The PDK used here is IHP SG13G2 with a modified .lib file: the timing, capacitance and power values were changed, while the .lef, .gds and wire RC files are unchanged. All results below are for the modified .lib, and differ from what the original PDK gives.

`config.mk`:
```
export PLATFORM = ihp-sg13g2
export DESIGN_NAME = if_fetch_unit
export DESIGN_NICKNAME = d
export VERILOG_FILES = /design/src/rtl/if_fetch_unit_pkg.sv /design/src/rtl/if_fetch_unit.sv
export SDC_FILE = /design/constraint.sdc
export NUM_CORES = 1
export LEC_CHECK = 0
export BUFFER_PORTS_ARGS = -buffer_cell sg13g2_buf_2
export CAP_MARGIN = 20
export CORE_MARGIN = 20
export CORE_UTILIZATION = 54
export DETAILED_ROUTE_END_ITERATION = 6
export GPL_ROUTABILITY_DRIVEN = 1
export LIB_FILES = /design/modified/sg13g2_stdcell_typ_1p20V_25C.lib
export PLACE_DENSITY = 0.93
export SKIP_LAST_GASP = 1
export SLEW_MARGIN = 30
export SYNTH_ARGS = -nofsm -noshare
export SYNTH_HDL_FRONTEND = slang
export SYNTH_SLANG_ARGS = --single-unit
export TNS_END_PERCENT = 100
```
`constraint.sdc`:
```
create_clock -name cpu_clk -period 1.6 [get_ports cpu_clk]
set_input_delay 0.32 -clock cpu_clk [delete_from_list [all_inputs] [get_ports cpu_clk]]
set_output_delay 0.32 -clock cpu_clk [all_outputs]
set_load 0.01 [all_outputs]
```
`src/rtl/if_fetch_unit_pkg.sv`:
```
// Shared definitions for the miniRV fetch stage: state encoding, PC width
// and the reset-time constants.
package if_fetch_unit_pkg;

    localparam int PC_W = 32;

    localparam logic [PC_W-1:0] NOP_INST_WORD    = 32'h0000_0013;
    localparam logic [PC_W-1:0] RESET_PC_DEFAULT = 32'h0000_0000;

    typedef enum logic [1:0] {
        ST_FETCH = 2'd0,
        ST_WAIT  = 2'd1,
        ST_KILL  = 2'd2
    } fetch_state_t;

endpackage

```
`src/rtl/if_fetch_unit.sv`:
```
// Instruction-fetch stage: one outstanding request to a variable-latency
// instruction memory, stale-response squashing on redirect, and an output slot.
//
//   state    | meaning
//   ---------+--------------------------------------------------------------
//   ST_FETCH | no request in flight; issue when the output slot is free
//   ST_WAIT  | request in flight, response will be loaded into the slot
//   ST_KILL  | request in flight but redirected; drop its response
module if_fetch_unit
    import if_fetch_unit_pkg::*;
#(
    parameter logic [PC_W-1:0] RESET_PC = RESET_PC_DEFAULT,
    parameter logic [PC_W-1:0] NOP_INST = NOP_INST_WORD
) (
    input  logic            cpu_clk,
    input  logic            cpu_rst,
    input  logic            stall_IF,
    input  logic            redirect_en,
    input  logic [PC_W-1:0] redirect_pc,
    output logic            imem_req,
    output logic [PC_W-1:0] imem_addr,
    input  logic            imem_rvalid,
    input  logic [PC_W-1:0] imem_rdata,
    output logic [PC_W-1:0] pc_IF_out,
    output logic [PC_W-1:0] pc4_IF_out,
    output logic [PC_W-1:0] inst_IF_out,
    output logic            inst_valid_IF_out
);

    fetch_state_t    state, state_n;
    logic [PC_W-1:0] fetch_pc, fetch_pc_n;
    logic [PC_W-1:0] req_pc, req_pc_n;
    logic [PC_W-1:0] slot_pc_n, slot_pc4_n, slot_inst_n;
    logic            slot_valid_n;
    logic [PC_W-1:0] redirect_aligned;
    logic            slot_free;

    assign redirect_aligned = redirect_pc & ~32'h0000_0003;
    assign slot_free        = !inst_valid_IF_out || !stall_IF;
    assign imem_addr        = fetch_pc;

    always_comb begin
        state_n      = state;
        fetch_pc_n   = fetch_pc;
        req_pc_n     = req_pc;
        slot_valid_n = inst_valid_IF_out;
        slot_pc_n    = pc_IF_out;
        slot_pc4_n   = pc4_IF_out;
        slot_inst_n  = inst_IF_out;
        imem_req     = 1'b0;

        // A redirect empties the slot in every state, stalled or not.
        if (redirect_en) begin
            fetch_pc_n   = redirect_aligned;
            slot_valid_n = 1'b0;
            slot_inst_n  = NOP_INST;
        end

        case (state)
            ST_FETCH: begin
                if (!redirect_en && slot_free) begin
                    imem_req     = 1'b1;
                    req_pc_n     = fetch_pc;
                    fetch_pc_n   = fetch_pc + 32'd4;
                    slot_valid_n = 1'b0;
                    slot_inst_n  = NOP_INST;
                    state_n      = ST_WAIT;
                end
            end
            ST_WAIT: begin
                if (redirect_en) begin
                    state_n = imem_rvalid ? ST_FETCH : ST_KILL;
                end else if (imem_rvalid) begin
                    slot_valid_n = 1'b1;
                    slot_pc_n    = req_pc;
                    slot_pc4_n   = req_pc + 32'd4;
                    slot_inst_n  = imem_rdata;
                    state_n      = ST_FETCH;
                end
            end
            ST_KILL: begin
                if (imem_rvalid) begin
                    state_n = ST_FETCH;
                end
            end
            default: state_n = ST_FETCH;
        endcase

        if (cpu_rst) begin
            imem_req = 1'b0;
        end
    end

    always_ff @(posedge cpu_clk) begin
        if (cpu_rst) begin
            state             <= ST_FETCH;
            fetch_pc          <= RESET_PC;
            req_pc            <= RESET_PC;
            inst_valid_IF_out <= 1'b0;
            pc_IF_out         <= '0;
            pc4_IF_out        <= 32'd4;
            inst_IF_out       <= NOP_INST;
        end else begin
            state             <= state_n;
            fetch_pc          <= fetch_pc_n;
            req_pc            <= req_pc_n;
            inst_valid_IF_out <= slot_valid_n;
            pc_IF_out         <= slot_pc_n;
            pc4_IF_out        <= slot_pc4_n;
            inst_IF_out       <= slot_inst_n;
        end
    end

    // A response with nothing in flight means the memory broke the protocol.
    a_no_rvalid_in_fetch: assert property (@(posedge cpu_clk) disable iff (cpu_rst)
        !(state == ST_FETCH && imem_rvalid))
        else $error("imem_rvalid while no request outstanding");

endmodule

```
`ihp-sg13g2_excerpts/config.mk`:
```
# Some lines of ihp-sg13g2/config.mk
# The design's config.mk overrides what is set with ?=.
export DONT_USE_CELLS += \
sg13g2_lgcp_1 \
sg13g2_sighold \
sg13g2_slgcp_1 \
sg13g2_dfrbp_2
export IO_PLACER_V ?= Metal2
export IO_PLACER_H ?= Metal3
export MIN_ROUTING_LAYER    ?= Metal2
export MAX_ROUTING_LAYER    ?= Metal5
```
`ihp-sg13g2_excerpts/tech.lef`:
```
# Some lines of ihp-sg13g2/lef/sg13g2_tech.lef
LAYER Metal2
  TYPE ROUTING ;
  DIRECTION VERTICAL ;
  PITCH 0.48 ;
  WIDTH 0.20 ;
END Metal2
LAYER Metal3
  TYPE ROUTING ;
  DIRECTION HORIZONTAL ;
  PITCH 0.42 ;
  WIDTH 0.20 ;
END Metal3
LAYER Metal4
  TYPE ROUTING ;
  DIRECTION VERTICAL ;
  PITCH 0.48 ;
  WIDTH 0.20 ;
END Metal4
LAYER Metal5
  TYPE ROUTING ;
  DIRECTION HORIZONTAL ;
  PITCH 0.42 ;
  WIDTH 0.20 ;
END Metal5
# Some lines of ihp-sg13g2/lef/sg13g2_stdcell.lef
SITE CoreSite
  CLASS CORE ;
  SIZE 0.48 BY 3.78 ;
END CoreSite
```
`ihp-sg13g2_excerpts/setRC.tcl`:
```
# Some lines of ihp-sg13g2/setRC.tcl
# Resistance in kohm and capacitance in pF, per um of wire. Final timing uses extracted values instead.
set_layer_rc -layer Metal2 -resistance 2.53519E-03 -capacitance 1.69121E-04
set_layer_rc -layer Metal3 -resistance 1.54329E-03 -capacitance 1.82832E-04
set_layer_rc -layer Metal4 -resistance 6.31424E-04 -capacitance 1.66454E-04
set_layer_rc -layer Metal5 -resistance 6.84051E-04 -capacitance 8.57431E-05
set_wire_rc -signal -resistance 2.07259E-03 -capacitance 1.73072E-04
set_wire_rc -clock -resistance 2.48603E-03 -capacitance 1.44812E-04
```
`ihp-sg13g2_excerpts/modified/cells.lib`:
```
/* modified .lib (not the original values) */
/* An excerpt, not the whole library; the values are the modified ones that the flow read. It holds,
   for a selection of cell families, the type with the most instances after synthesis (run 1). Some
   cells of the worst setup path after layout (run 1) are included. Delay tables are given for some
   arcs of that path, cut to the rows and columns near its slews and loads. The other tables are
   samples, cut to their first index points. Other cells, attributes and tables are omitted. */
/* /design/modified/sg13g2_stdcell_typ_1p20V_25C.lib (modified) */
library (sg13g2_stdcell_typ_1p20V_25C) {
  delay_model : table_lookup;
  capacitive_load_unit (1,pf);
  leakage_power_unit : "1pW";
  time_unit : "1ns";
  voltage_unit : "1V";
  nom_voltage : 1.2;
  power_lut_template (POWER_7x7ds1) {
    variable_1 : input_transition_time;
    variable_2 : total_output_net_capacitance;
  }
  lu_table_template (TIMING_DELAY_7x7ds1) {
    variable_1 : input_net_transition;
    variable_2 : total_output_net_capacitance;
  }
  power_lut_template (passive_POWER_7x1ds1) {
    variable_1 : input_transition_time;
  }
  cell (sg13g2_a21oi_1) {
    area : 9.072;
    cell_leakage_power : 147.675;
    pin (Y) {
      direction : "output";
      function : "!((A1*A2)+B1)";
      max_capacitance : 0.3;
      timing () {
        related_pin : "A1";
        timing_sense : negative_unate;
        timing_type : combinational;
        cell_rise (TIMING_DELAY_7x7ds1) {
          index_1 ("0.0186, 0.0966");
          index_2 ("0.001, 0.0234");
          values ( \
            "0.0394046, 0.150111", \
            "0.0610242, 0.177376" \
          );
        }
      }
      internal_power () {
        related_pin : "B1";
        rise_power (POWER_7x7ds1) {
          index_1 ("0.0186, 0.0966");
          index_2 ("0.001, 0.0234");
          values ( \
            "0.0029985, 0.00359676", \
            "0.00291902, 0.00326401" \
          );
        }
      }
    }
    pin (A1) {
      direction : "input";
      capacitance : 0.00337559;
    }
    pin (A2) {
      direction : "input";
      capacitance : 0.00341543;
    }
    pin (B1) {
      direction : "input";
      capacitance : 0.00322368;
    }
  }
  cell (sg13g2_and2_1) {
    area : 9.072;
    cell_leakage_power : 174.765;
    pin (X) {
      direction : "output";
      function : "(A*B)";
      max_capacitance : 0.3;
      timing () {
        related_pin : "A";
        timing_sense : positive_unate;
        timing_type : combinational;
        cell_rise (TIMING_DELAY_7x7ds1) {
          index_1 ("0.0186, 0.0966, 0.174");
          index_2 ("0.001, 0.0234");
          values ( \
            "0.0477342, 0.097259", \
            "0.0709108, 0.121136", \
            "0.0861199, 0.13694" \
          );
        }
      }
    }
    pin (A) {
      direction : "input";
      capacitance : 0.00292394;
    }
    pin (B) {
      direction : "input";
      capacitance : 0.00291654;
    }
  }
  cell (sg13g2_buf_1) {
    area : 7.2576;
    cell_leakage_power : 163.269;
    pin (X) {
      direction : "output";
      function : "A";
      max_capacitance : 0.3;
    }
    pin (A) {
      direction : "input";
      capacitance : 0.00334982;
    }
  }
  cell (sg13g2_buf_2) {
    area : 9.072;
    pin (X) {
      direction : "output";
      function : "A";
      max_capacitance : 0.6;
      timing () {
        related_pin : "A";
        timing_sense : positive_unate;
        timing_type : combinational;
        cell_rise (TIMING_DELAY_7x7ds1) {
          index_1 ("0.0186, 0.0966");
          index_2 ("0.001, 0.0468");
          values ( \
            "0.044294, 0.0996996", \
            "0.0738716, 0.130131" \
          );
        }
      }
    }
    pin (A) {
      direction : "input";
      capacitance : 0.0038765;
    }
  }
  cell (sg13g2_dfrbpq_1) {
    area : 48.9888;
    cell_leakage_power : 617.724;
    pin (Q) {
      direction : "output";
      function : "IQ";
      max_capacitance : 0.3;
      timing () {
        related_pin : "CLK";
        timing_sense : non_unate;
        timing_type : rising_edge;
        cell_fall (TIMING_DELAY_7x7ds1) {
          index_1 ("0.0186, 0.0966");
          index_2 ("0.0234, 0.039, 0.0648");
          values ( \
            "0.280218, 0.3266, 0.403151", \
            "0.330783, 0.377348, 0.453859" \
          );
        }
      }
    }
    pin (CLK) {
      direction : "input";
      capacitance : 0.0034344;
      internal_power () {
        rise_power (passive_POWER_7x1ds1) {
          index_1 ("0.0186, 0.0966, 0.174");
          values ( \
            "0.00927931, 0.00895482, 0.008977" \
          );
        }
      }
    }
    pin (D) {
      direction : "input";
      capacitance : 0.00176033;
    }
    pin (RESET_B) {
      direction : "input";
      capacitance : 0.00630746;
    }
    ff (IQ,IQN) {
      clear : "RESET_B'";
      clocked_on : "CLK";
      next_state : "D";
    }
  }
  cell (sg13g2_inv_1) {
    area : 5.4432;
    cell_leakage_power : 101.435;
    pin (Y) {
      direction : "output";
      function : "!(A)";
      max_capacitance : 0.3;
      timing () {
        related_pin : "A";
        timing_sense : negative_unate;
        timing_type : combinational;
        cell_rise (TIMING_DELAY_7x7ds1) {
          index_1 ("0.0186, 0.0966, 0.174");
          index_2 ("0.001, 0.0234");
          values ( \
            "0.0242663, 0.100178", \
            "0.0470034, 0.150307", \
            "0.058362, 0.190015" \
          );
        }
      }
    }
    pin (A) {
      direction : "input";
      capacitance : 0.00326889;
    }
  }
  cell (sg13g2_mux2_1) {
    area : 18.144;
    cell_leakage_power : 367.045;
    pin (X) {
      direction : "output";
      function : "(!S*A0)+(S*A1)";
      max_capacitance : 0.3;
      timing () {
        related_pin : "A0";
        timing_sense : positive_unate;
        timing_type : combinational;
        cell_rise (TIMING_DELAY_7x7ds1) {
          index_1 ("0.0186, 0.0966, 0.174");
          index_2 ("0.001, 0.0234");
          values ( \
            "0.074652, 0.141382", \
            "0.108209, 0.175254", \
            "0.131045, 0.198933" \
          );
        }
      }
    }
    pin (A0) {
      direction : "input";
      capacitance : 0.00361472;
    }
    pin (A1) {
      direction : "input";
      capacitance : 0.00374999;
    }
    pin (S) {
      direction : "input";
      capacitance : 0.0065654;
    }
  }
  cell (sg13g2_nand2_1) {
    area : 7.2576;
    cell_leakage_power : 105.619;
    pin (Y) {
      direction : "output";
      function : "!(A*B)";
      max_capacitance : 0.3;
      internal_power () {
        related_pin : "B";
        rise_power (POWER_7x7ds1) {
          index_1 ("0.0186, 0.0966, 0.174");
          index_2 ("0.001, 0.0234");
          values ( \
            "0.00163043, 0.00175375", \
            "0.00150292, 0.00163996", \
            "0.00160016, 0.00158842" \
          );
        }
      }
    }
    pin (A) {
      direction : "input";
      capacitance : 0.0034054;
    }
    pin (B) {
      direction : "input";
      capacitance : 0.00351418;
    }
  }
  cell (sg13g2_nand2_2) {
    area : 10.8864;
    pin (Y) {
      direction : "output";
      function : "!(A*B)";
      max_capacitance : 0.6;
      timing () {
        related_pin : "A";
        timing_sense : negative_unate;
        timing_type : combinational;
        cell_fall (TIMING_DELAY_7x7ds1) {
          index_1 ("0.0966, 0.174");
          index_2 ("0.001, 0.0468, 0.078");
          values ( \
            "0.0569371, 0.198765, 0.277513", \
            "0.0707375, 0.240836, 0.324415" \
          );
        }
      }
    }
    pin (A) {
      direction : "input";
      capacitance : 0.00659811;
    }
    pin (B) {
      direction : "input";
      capacitance : 0.00674149;
    }
  }
  cell (sg13g2_nor2_1) {
    area : 7.2576;
    cell_leakage_power : 135.995;
    pin (Y) {
      direction : "output";
      function : "!(A+B)";
      max_capacitance : 0.3;
      timing () {
        related_pin : "A";
        timing_sense : negative_unate;
        timing_type : combinational;
        cell_rise (TIMING_DELAY_7x7ds1) {
          index_1 ("0.0186, 0.0966");
          index_2 ("0.001, 0.0234");
          values ( \
            "0.0331388, 0.136604", \
            "0.0518324, 0.161192" \
          );
        }
      }
    }
    pin (A) {
      direction : "input";
      capacitance : 0.00386166;
    }
    pin (B) {
      direction : "input";
      capacitance : 0.00370721;
    }
  }
  cell (sg13g2_o21ai_1) {
    area : 9.072;
    cell_leakage_power : 263.411;
    pin (Y) {
      direction : "output";
      function : "!((A1+A2)*B1)";
      max_capacitance : 0.3;
      timing () {
        related_pin : "A1";
        timing_sense : negative_unate;
        timing_type : combinational;
        cell_rise (TIMING_DELAY_7x7ds1) {
          index_1 ("0.0186, 0.0966");
          index_2 ("0.001, 0.0234, 0.039");
          values ( \
            "0.0721888, 0.241517, 0.357463", \
            "0.102976, 0.276515, 0.392766" \
          );
        }
      }
    }
    pin (A1) {
      direction : "input";
      capacitance : 0.00455159;
    }
    pin (A2) {
      direction : "input";
      capacitance : 0.00450981;
    }
    pin (B1) {
      direction : "input";
      capacitance : 0.004333;
    }
  }
  cell (sg13g2_or4_1) {
    area : 14.5152;
    cell_leakage_power : 282.969;
    pin (X) {
      direction : "output";
      function : "(A+B+C+D)";
      max_capacitance : 0.3;
      timing () {
        related_pin : "A";
        timing_sense : positive_unate;
        timing_type : combinational;
        cell_rise (TIMING_DELAY_7x7ds1) {
          index_1 ("0.0186, 0.0966, 0.174");
          index_2 ("0.001, 0.0234");
          values ( \
            "0.0709275, 0.144051", \
            "0.116162, 0.189124", \
            "0.147419, 0.221678" \
          );
        }
      }
    }
    pin (A) {
      direction : "input";
      capacitance : 0.00351948;
    }
    pin (B) {
      direction : "input";
      capacitance : 0.00339612;
    }
    pin (C) {
      direction : "input";
      capacitance : 0.00335157;
    }
    pin (D) {
      direction : "input";
      capacitance : 0.00323991;
    }
  }
  cell (sg13g2_tiehi) {
    area : 7.2576;
    cell_leakage_power : 94.6477;
    pin (L_HI) {
      direction : "output";
      function : "1";
    }
  }
  cell (sg13g2_xnor2_1) {
    area : 14.5152;
    cell_leakage_power : 344.738;
    pin (Y) {
      direction : "output";
      function : "!(A^B)";
      max_capacitance : 0.3;
      timing () {
        related_pin : "A";
        timing_sense : non_unate;
        timing_type : combinational;
        cell_rise (TIMING_DELAY_7x7ds1) {
          index_1 ("0.0186, 0.0966");
          index_2 ("0.001, 0.0234");
          values ( \
            "0.0456927, 0.156589", \
            "0.0688278, 0.18361" \
          );
        }
      }
    }
    pin (A) {
      direction : "input";
      capacitance : 0.00590288;
    }
    pin (B) {
      direction : "input";
      capacitance : 0.00534273;
    }
  }
}
```
The following results are with the modified .lib, not the original.
# The excerpt's cells in the synthesized netlist (run 1)

Instances and area:

| cell                          | number | area of all instances (um^2) |
|---|---|---|
| nand2_1                       | 225    | 1633.0 |
| dfrbpq_1                      | 161    | 7887.2 |
| a21oi_1                       | 140    | 1270.1 |
| buf_1                         | 55     | 399.2 |
| o21ai_1                       | 46     | 417.3 |
| xnor2_1                       | 41     | 595.1 |
| nor2_1                        | 35     | 254.0 |
| and2_1                        | 12     | 108.9 |
| inv_1                         | 11     | 59.9 |
| buf_2                         | 7      | 63.5 |
| or4_1                         | 2      | 29.0 |
| mux2_1                        | 1      | 18.1 |
| nand2_2                       | 1      | 10.9 |
| tiehi                         | 1      | 7.3 |
| types not in the excerpt (19) | 124    | 1373.2 |
| all cells                     | 862    | 14126.6 |

# Cell delays on the worst setup path of the routed design (run 1)

Extracted parasitics: loads include the wires, and delays are computed at the effective capacitance, not at the whole load.

Kind: reg2out
Launch clock arrival: 0.3298 ns

Arcs:

| cell     | arc    | edges      | wire delay to the input (ns) | input transition (ns) | load (pF) | cell delay (ns) |
|---|---|---|---|---|---|---|
| dfrbpq_1 | CLK->Q | rise->fall | 0.0000                       | 0.0206                | 0.0321    | 0.3072 |
| nor2_2   | A->Y   | fall->rise | 0.0006                       | 0.1391                | 0.0292    | 0.1320 |
| buf_1    | A->X   | rise->rise | 0.0008                       | 0.1157                | 0.0287    | 0.1336 |
| nand2_2  | A->Y   | rise->fall | 0.0003                       | 0.0973                | 0.0122    | 0.0916 |
| nor2_1   | A->Y   | fall->rise | 0.0002                       | 0.0687                | 0.0102    | 0.0890 |
| buf_2    | A->X   | rise->rise | 0.0001                       | 0.0904                | 0.0168    | 0.0907 |

Arrival time: 1.1763 ns
Required time: 1.2800 ns
Path slack: 0.1037 ns

The following results are with the modified .lib, not the original.
==> impl_metrics.csv, run 1 <==
group,metric,value,unit
outcome,status,"finished with violations",
outcome,violations,"fanout limit",
grt,grt_pass1_wl,52700,um
finish,layout.nets,1406,
power_and_ir_drop,p_comb_share,5.7,%
die,core,25600,sq um
place,gp_congestion,0.572,
sta,maxClockFrequency,668,MHz
sta,timing.final.ws_setup,0.104,ns
cts,clock_path_buffers,3,
critical_path,cp.arrival,1.18,ns
cts,clk_latency,0.33,ns
sta,drv_slew,0,
die,dieWidth,202,um
sta,slew_headroom,87.7,%
finish,fillCellCount,1099,
cts,numCtsBuffers,49,
synthesis,synth_area,14100,sq um
synthesis,synth_cell_types,33,
routing,metal2Wirelength,18500,um
die,dieArea,40700,sq um
finish,seqCellArea,7890,sq um
finish,antennaDiodeCount,0,
worst_hold_path,hold_path_class,"primary input to flip-flop",
power_and_ir_drop,switching_power,2.10,mW
finish,finalNonFillerCells,1336,
die,taps,0,
die,start_util,55.2,%
synthesis,syn_inst,862,
sta,period_share,93.5,%
cts,tritoncts,"built",
sta,setup_violations,0,
power_and_ir_drop,seqPwrFrac,45.9,%
routing,metal4WireLength,1360,um
routing,viasPerCell,5.56,
synthesis,seq_area_frac_synth,55.8,%
place,preCtsSetupSlack,0.130,ns
routing,route.detailed.wl_per_inst,25.6,um
power_and_ir_drop,vdd_drop_max,0.0166,V
power_and_ir_drop,p_leak,820,nW
sta,tightestPinTransition,0.309,ns
die,rows,42,
finish,multi_input_area,5700,sq um
cts,holdBufCountCts,0,
routing,antenna_left,0,
finish,layout_commonest_cell,"nand2_1",
synthesis,synth-seq-cells,161,
grt,overflow,0,
routing,wl_metal3,14300,um
die,ios,199,
place,dp_hpwl,26800,um
synthesis,syn_avg_cell_area,16.4,sq um
place,port_buffers,196,
routing,first_pass_iters,5,
critical_path,critPathMaxFanout,6,
sta,drv_fanout,1,
sta,finalHoldViolCount,0,
critical_path,start_kind,"flip-flop",
critical_path,cp-end-kind,"output pin",
power_and_ir_drop,power_density,545,nW/um^2
cts,clock_sinks,161,
finish,syn_to_final_growth,35.0,%
cts,htree_levels,5,
finish,drive_gt1_share,19.5,%
finish,finish.utilization,74.5,%
sta,skew,0.00813,ns
grt,grt_antenna_before_repair,0,
routing,drt-total-wl,34200,um
finish,layout_common_cells,"224 x nand2_1, 201 x buf_2, 161 x dfrbpq_1, 161 x tiehi, 140 x a21oi_1",
sta,setup-tns-final,0,ns
cts,cts-root-buf,"buf_8",
sta,rsz0062_at_grt,"no",
routing,drt-initial-drc-count,444,
grt,grt_pass1_vias,7649,
power_and_ir_drop,internal-power,8.28,mW
sta,min_period,1.50,ns
run,max_cap_violations,0,
routing,vias,7429,
routing,drc,0,
grt,grt_max_degree,17,
cts,path_clk_slew,0.02,ns
critical_path,worst-setup-path-type,"flip-flop to output pin",
power_and_ir_drop,clkPwrFrac,48.4,%
critical_path,worst_ep_required_time,1.28,ns
power_and_ir_drop,power_switching_share,20.3,%
grt,grtUsageTotal,11.1,%
place,dp.cells,1284,
synthesis,yosys_warnings,1,
die,die_h,202,um
## synthesized netlist by cell type (all sizes together)
cell	n	area share, %
nand4	18	1.4
nor2	36	1.9
or2	3	0.21
xor2	12	1.2
a221oi	1	0.10
dfrbpq	161	56
mux2	1	0.13
a21oi	140	9.0
a21o	2	0.18
a22oi	8	0.61
and2	12	0.77
tiehi	1	0.051
inv	11	0.42
nand3b	1	0.090
nand2b	2	0.13
nand2	226	12
nor2b	4	0.26
and4	5	0.51
nor3	20	1.3
buf	63	3.4
or4	2	0.21
o21ai	46	3.0
or3	2	0.18
nor4	17	1.5
nand3	23	1.5
and3	4	0.36
xnor2	41	4.2
## power groups by stage
stage / Sequential, mW / Clock (mW) / Combinational (mW)
floorplan: 4.80 / 0 / 0.289
global placement: 4.79 / 0 / 0.559
detailed placement: 4.79 / 0 / 0.576
CTS: 4.76 / 5.05 / 0.585
global route: 4.77 / 5.25 / 0.658
finish: 4.76 / 5.03 / 0.597
## logic make-up after synthesis
family                 Yosys count  synth area share, %
AND/OR/NAND/NOR                375                 21.8
buffers and inverters           74                 3.87
XOR/XNOR                        53                 5.45
AO/OA/AOI/OAI                  197                 12.8
multiplexers                     1                0.128
other                            1               0.0514
flip-flops                     161                 55.8
## routing by layer
metal	part of all wire, %	GRT usage [%]
Metal2	54	29.0
Metal3	42	16.4
Metal4	4.0	0.366
Metal5	0	0
## layout make-up
class | count | area share (%)
tie cells | 161 | 6.13
multi-input cells | 626 | 29.9
repair buffers | 327 | 14.4
clock buffers | 50 | 7.93
flip-flops and latches | 161 | 41.3
inverters | 11 | 0.314
## flip-flops by register name, indices dropped and copies added, names as in the netlist
name               flops
inst_IF_out           32
state                  2
pc4_IF_out            30
imem_addr             32
inst_valid_IF_out      1
req_pc                32
pc_IF_out             32
## final timing paths
path                                     from              to  cells past startpoint  slack [ns]
worst max-delay path                 state[1]        imem_req                      5        0.10
worst min-delay path            imem_rdata[6]  inst_IF_out[6]                      3        0.16
worst max register to register  imem_addr[17]   imem_addr[23]                      6        0.12
worst min register to register   imem_addr[0]    imem_addr[0]                      1        0.35
## timing repair
item,CTS,global route
setup buffers,0,2
gates resized for setup,2,1
setup endpoints to repair,1,3
pin swaps,0,1
## critical path, cell delays in order, from the launching register on
cell	delay (ns)
dfrbpq_1	0.31
nor2_2	0.13
buf_1	0.13
nand2_2	0.09
nor2_1	0.09
buf_2	0.09
## stage by stage
stage,hold WS [ns],power (mW),area [sq um]
final,0.160,10.4,19100
after global routing,0.133,10.7,19100
after CTS,0.131,10.4,19100
after detailed placement,0.345,5.37,17500
after global placement,0.341,5.34,17500
after floorplan,0.351,5.09,15300
Power figures use the tool's default switching activity.
==> run 2: changes to the inputs <==
--- a/config.mk
+++ b/config.mk
@@ -8,11 +8,12 @@
 export BUFFER_PORTS_ARGS = -buffer_cell sg13g2_buf_2
 export CAP_MARGIN = 20
 export CORE_MARGIN = 20
-export CORE_UTILIZATION = 54
+export CORE_UTILIZATION = 55
+export CTS_BUF_LIST = sg13g2_buf_4
 export DETAILED_ROUTE_END_ITERATION = 6
 export GPL_ROUTABILITY_DRIVEN = 1
 export LIB_FILES = /design/modified/sg13g2_stdcell_typ_1p20V_25C.lib
-export PLACE_DENSITY = 0.93
+export PLACE_DENSITY = 0.94
 export SKIP_LAST_GASP = 1
 export SLEW_MARGIN = 30
 export SYNTH_ARGS = -nofsm -noshare
The following results are with the modified .lib, not the original.
==> impl_metrics.csv, run 2 (synthesis gave the netlist of run 1 again) <==
group,metric,value,unit
outcome,status,"finished with violations",
outcome,violations,"fanout limit",
sta,min_period,1.50,ns
place,port_buffers,196,
grt,grt_pass1_vias,7409,
run,max_cap_violations,0,
critical_path,crit_chain,"nand2_1, buf_1, nand2_2, nor2_1, buf_2",
sta,slew_headroom,87.1,%
sta,maxClockFrequency,668,MHz
critical_path,regToRegSetupSlack,0.14,ns
finish,layout_common_cells,"224 x nand2_1, 203 x buf_2, 161 x dfrbpq_1, 161 x tiehi, 140 x a21oi_1",
cts,holdBufCountCts,0,
cts,numCtsBuffers,49,
grt,grt_antenna_before_repair,0,
sta,rsz0062_at_grt,"no",
routing,drt-initial-drc-count,383,
grt,grt_pass1_wl,49900,um
critical_path,endpoint,"imem_req",
sta,setup-tns-final,0,ns
sta,holdWs,0.136,ns
die,die_h,200,um
die,rows,41,
grt,grtUsageTotal,10.9,%
cts,tritoncts,"built",
critical_path,cp.arrival,1.18,ns
critical_path,critPathMaxFanout,5,
critical_path,max_stage_delay,0.29,ns
place,gp_congestion,0.564,
finish,layout.nets,1410,
cts,clock_sinks,161,
routing,viasPerCell,5.51,
routing,wl_metal3,14200,um
critical_path,cp_num_buf_inv,2,
finish,antennaDiodeCount,0,
routing,antenna_left,0,
sta,skew,0.0112,ns
critical_path,path_delay_family,"simple AND/OR/NAND/NOR gates",
place,dp_hpwl,26200,um
critical_path,worst_ep_required_time,1.28,ns
sta,timing.final.ws_setup,0.104,ns
die,start_util,57.0,%
sta,drv_fanout,1,
worst_hold_path,hold_path_class,"primary input to flip-flop",
critical_path,reg2reg_to,"imem_addr[27]",
critical_path,worst-setup-path-type,"flip-flop to output pin",
sta,setup_violations,0,
die,dieArea,40100,sq um
place,dpl_cell_area,17600,sq um
cts,cts-root-buf,"buf_4",
power_and_ir_drop,power_density,425,nW/um^2
routing,vias,7380,
routing,metal4WireLength,1250,um
routing,first_pass_iters,5,
routing,drt-total-wl,32600,um
critical_path,cp_slowest_cell,"dfrbpq_1",
critical_path,start_kind,"flip-flop",
finish,design_area,18300,sq um
routing,route.detailed.wl_per_inst,24.3,um
cts,htree_levels,5,
critical_path,regToRegStartpoint,"imem_addr[17]",
critical_path,reg2reg_depth,6,
routing,metal2Wirelength,17200,um
die,ios,199,
cts,clock_path_buffers,3,
power_and_ir_drop,vdd_drop_max,0.00532,V
worst_hold_path,hold_path_depth,2,
cts,clk_latency,0.33,ns
place,preCtsSetupSlack,0.164,ns
routing,drc,0,
sta,finalHoldViolCount,0,
critical_path,setup.worst_path.start,"inst_valid_IF_out",
grt,grt_max_degree,17,
place,dp.cells,1287,
finish,drive_gt1_share,19.5,%
grt,overflow,0,
sta,period_share,93.5,%
die,core,24800,sq um
finish,finalNonFillerCells,1340,
critical_path,cp-end-kind,"output pin",
sta,tightestPinTransition,0.323,ns
finish,syn_to_final_growth,29.6,%
critical_path,path_depth,5,
cts,path_clk_slew,0.03,ns
sta,drv_slew,0,
die,taps,0,
power_and_ir_drop,p_leak,774,nW
die,dieWidth,200,um
finish,layout_commonest_cell,"nand2_1",
-- run 2: changes by cell type in the layout (fill, tap and decap cells not counted), moves of 2 or more --
| cell | delta |
|---|---|
| buf_4 | +50 |
| buf_8 | -33 |
| buf_16 | -16 |
| buf_2 | +2 |
-- run 2: final cells by class --
class / count / area, sq um
Fill cell: 1092 / 6460
Clock inverter: 1 / 5.44
Timing Repair Buffer: 331 / 2790
Inverter: 11 / 59.9
Tie cell: 161 / 1170
Multi-Input combinational cell: 626 / 5690
Clock buffer: 49 / 711
Sequential cell: 161 / 7890
-- run 2: how the worst min path moves through the flow --
stage / start / endpoint / slack (ns)
detailed placement: imem_addr[0] / imem_addr[0] / 0.34
finish: cpu_rst / imem_addr[5] / 0.14
floorplan: req_pc[0] / pc_IF_out[0] / 0.35
CTS: cpu_rst / imem_addr[5] / 0.11
global placement: imem_addr[0] / imem_addr[0] / 0.34
global route: cpu_rst / imem_addr[5] / 0.10
-- run 2: what timing repair did --
action	CTS	global route
resized for setup	1	1
hold endpoints to repair	0	0
pin swaps	0	1
endpoints found under the setup margin	1	1
setup buffers	0	3
-- run 2: routing by layer --
layer | track usage [%] | vias to the layer above | share of wire, %
Metal1 | - | 3844 | -
Metal4 | 0 | 0 | 3.8
Metal5 | 0 | - | 0
Metal3 | 17.1 | 224 | 43
Metal2 | 27.5 | 3312 | 53
-- run 2: metrics by stage --
stage / total power, mW / util, %
global placement: 5.35 / 70.9
CTS: 7.78 / 73.8
detailed placement: 5.37 / 70.9
floorplan: 5.09 / -
global route: 8.04 / 73.9
finish: 7.79 / 73.9
-- run 2: worst reg2reg max path: stages (launching register included) --
cell and delay [ns]:
dfrbpq_1 0.30, nand4_1 0.23, or3_1 0.27, buf_1 0.15, nor4_1 0.18, xnor2_1 0.11, a21oi_1 0.06
-- run 2: power by group --
group / switching (mW) / total, mW / internal [mW]
registers: 0.0669 / 4.74 / 4.67
logic: 0.376 / 0.602 / 0.226
clock network: 1.17 / 2.44 / 1.27
==> run 3: changes to the inputs <==
--- a/config.mk
+++ b/config.mk
@@ -5,15 +5,15 @@
 export SDC_FILE = /design/constraint.sdc
 export NUM_CORES = 1
 export LEC_CHECK = 0
-export BUFFER_PORTS_ARGS = -buffer_cell sg13g2_buf_2
 export CAP_MARGIN = 20
 export CORE_MARGIN = 20
-export CORE_UTILIZATION = 55
+export CORE_UTILIZATION = 60
 export CTS_BUF_LIST = sg13g2_buf_4
 export DETAILED_ROUTE_END_ITERATION = 6
+export DONT_BUFFER_PORTS = 1
 export GPL_ROUTABILITY_DRIVEN = 1
 export LIB_FILES = /design/modified/sg13g2_stdcell_typ_1p20V_25C.lib
-export PLACE_DENSITY = 0.94
+export PLACE_DENSITY = 0.91
 export SKIP_LAST_GASP = 1
 export SLEW_MARGIN = 30
 export SYNTH_ARGS = -nofsm -noshare
The following results are with the modified .lib, not the original.
==> impl_metrics.csv, run 3 (synthesis gave the netlist of run 1 again) <==
group,metric,value,unit
critical_path,reg2reg_to,"pc4_IF_out[19]",
die,dieWidth,193,um
critical_path,reg2reg_depth,6,
grt,grt_max_degree,85,
outcome,violations,"fanout limit",
routing,antenna_left,0,
worst_hold_path,hold_end,"imem_addr[4]",
sta,skew,0.0110,ns
critical_path,start_kind,"flip-flop",
place,preCtsSetupSlack,0.178,ns
place,dp_hpwl,23800,um
worst_hold_path,hold_path_depth,1,
sta,setup_violations,0,
finish,drive_gt1_share,5.94,%
routing,drt-initial-drc-count,412,
power_and_ir_drop,power_density,464,nW/um^2
finish,fillCellCount,1018,
critical_path,cpMostUsedCell,"buf_1",
die,ios,199,
power_and_ir_drop,p_leak,697,nW
run,max_cap_violations,0,
die,start_util,62.6,%
critical_path,cp_num_buf_inv,2,
worst_hold_path,hp-start,"cpu_rst",
place,dpl_cell_area,15700,sq um
place,port_buffers,0,
power_and_ir_drop,internal-power,6.07,mW
finish,layout.nets,1197,
critical_path,worst-setup-path-type,"flip-flop to output pin",
cts,clock_sinks,161,
sta,timing.final.ws_setup,0.113,ns
grt,metal3_usage,17.1,%
power_and_ir_drop,switching_power,1.54,mW
sta,finalHoldViolCount,0,
sta,maxClockFrequency,672,MHz
sta,slew_headroom,88.7,%
routing,first_pass_iters,5,
cts,clock_path_buffers,3,
power_and_ir_drop,clkPwrFrac,31.9,%
die,dieArea,37400,sq um
sta,drv_fanout,1,
sta,rsz0062_at_grt,"no",
cts,tritoncts,"built",
grt,grt.busiest_layer,"Metal2",
die,die_h,193,um
critical_path,cp.arrival,1.17,ns
outcome,status,"finished with violations",
routing,vias,6518,
sta,tightestPinTransition,0.283,ns
cts,numCtsBuffers,49,
critical_path,regToRegStartpoint,"req_pc[13]",
sta,min_period,1.49,ns
routing,drc,0,
sta,setup-tns-final,0,ns
finish,syn_to_final_growth,16.1,%
grt,grt_pass1_vias,6628,
grt,overflow,0,
finish,antennaDiodeCount,0,
critical_path,critPathMaxFanout,7,
die,taps,0,
cts,path_clk_slew,0.04,ns
routing,route.detailed.wl_per_inst,26.6,um
cts,htree_levels,5,
finish,design_area,16400,sq um
routing,drt-total-wl,30000,um
critical_path,max_stage_delay,0.29,ns
grt,grtUsageTotal,10.8,%
power_and_ir_drop,seqPwrFrac,62.5,%
critical_path,crit_chain,"nand2_1, buf_1, buf_1, nand2_2, nor2_2",
die,rows,39,
grt,grt_pass1_wl,46000,um
die,core,22600,sq um
critical_path,cp_slowest_cell,"dfrbpq_2",
finish,layout_common_cells,"224 x nand2_1, 161 x tiehi, 160 x dfrbpq_1",
worst_hold_path,hold_path_class,"primary input to flip-flop",
grt,metal4_usage,0.0481,%
critical_path,cp-end-kind,"output pin",
place,gp_congestion,0.566,
critical_path,path_delay_family,"flip-flops",
finish,layout_commonest_cell,"nand2_1",
critical_path,regToRegSetupSlack,0.15,ns
power_and_ir_drop,vdd_drop_max,0.0109,V
power_and_ir_drop,power_switching_share,20.2,%
grt,use_metal2,27.0,%
sta,period_share,93.0,%
cts,clk_latency,0.33,ns
grt,grt_antenna_before_repair,0,
sta,drv_slew,0,
cts,cts-root-buf,"buf_4",
routing,viasPerCell,5.78,
power_and_ir_drop,p_comb_share,5.6,%
critical_path,worst_ep_required_time,1.28,ns
[run 3: changes by cell type in the layout (fill, tap and decap cells not counted), sizes merged]
| cell | change |
|---|---|
| buf | -213 |
[run 3: power groups by stage]
| stage | Sequential, mW | Combinational [mW] | Clock (mW) |
|---|---|---|---|
| 6_report | 4.76 | 0.425 | 2.43 |
| 5_1_grt | 4.76 | 0.474 | 2.65 |
| 4_1_cts | 4.76 | 0.415 | 2.46 |
| 3_5_place_dp | 4.80 | 0.410 | 0 |
| 3_3_place_gp | 4.80 | 0.400 | 0 |
| 2_1_floorplan | 4.80 | 0.289 | 0 |
[run 3: what timing repair did]
action                     4_1_cts  5_1_grt
resized for setup                2        1
hold buffers                     0        0
setup endpoints to repair        1        1
setup buffers                    1        0
[run 3: per-stage QoR]
step / hold slack (ns) / std cells / utilization [%] / total power, mW
global placement: 0.363 / 1076 / 69.4 / 5.20
finish: 0.0465 / 1127 / 72.7 / 7.61
floorplan: 0.351 / 1022 / - / 5.09
detailed placement: 0.374 / 1076 / 69.4 / 5.21
global route: 0.0120 / 1127 / 72.7 / 7.89
CTS: 0.0296 / 1127 / 72.7 / 7.63
[run 3: final cells by class]
type | instances | area [sq um] | area share [%]
Sequential cell | 161 | 7890 | 48.1
Multi-Input combinational cell | 626 | 5690 | 34.7
Tie cell | 161 | 1170 | 7.12
Timing Repair Buffer | 118 | 880 | 5.36
Clock buffer | 49 | 711 | 4.33
Inverter | 11 | 59.9 | 0.365
Clock inverter | 1 | 5.44 | 0.0332
[run 3: per-layer routing]
layer,vias up,wire length (um)
Metal5,-,0
Metal4,0,1100
Metal3,191,13400
Metal2,2911,15500
Metal1,3416,-
[run 3: worst max path at each step]
| stage | depth (start not counted) | startpoint | endpoint |
|---|---|---|---|
| global placement | 6 | req_pc[12] | pc4_IF_out[31] |
| global route | 5 | inst_valid_IF_out | imem_req |
| CTS | 5 | inst_valid_IF_out | imem_req |
| detailed placement | 6 | req_pc[12] | pc4_IF_out[19] |
| finish | 5 | inst_valid_IF_out | imem_req |
| floorplan | 6 | req_pc[3] | pc4_IF_out[26] |
[run 3: worst register-to-register path: cells and delay by family, from the launching register on]
family          cells  stage delay, ns
buf+inv             1            0.10
flops               1            0.32
compound gates      1            0.08
simple gates        3            0.67
xor+xnor            1            0.12
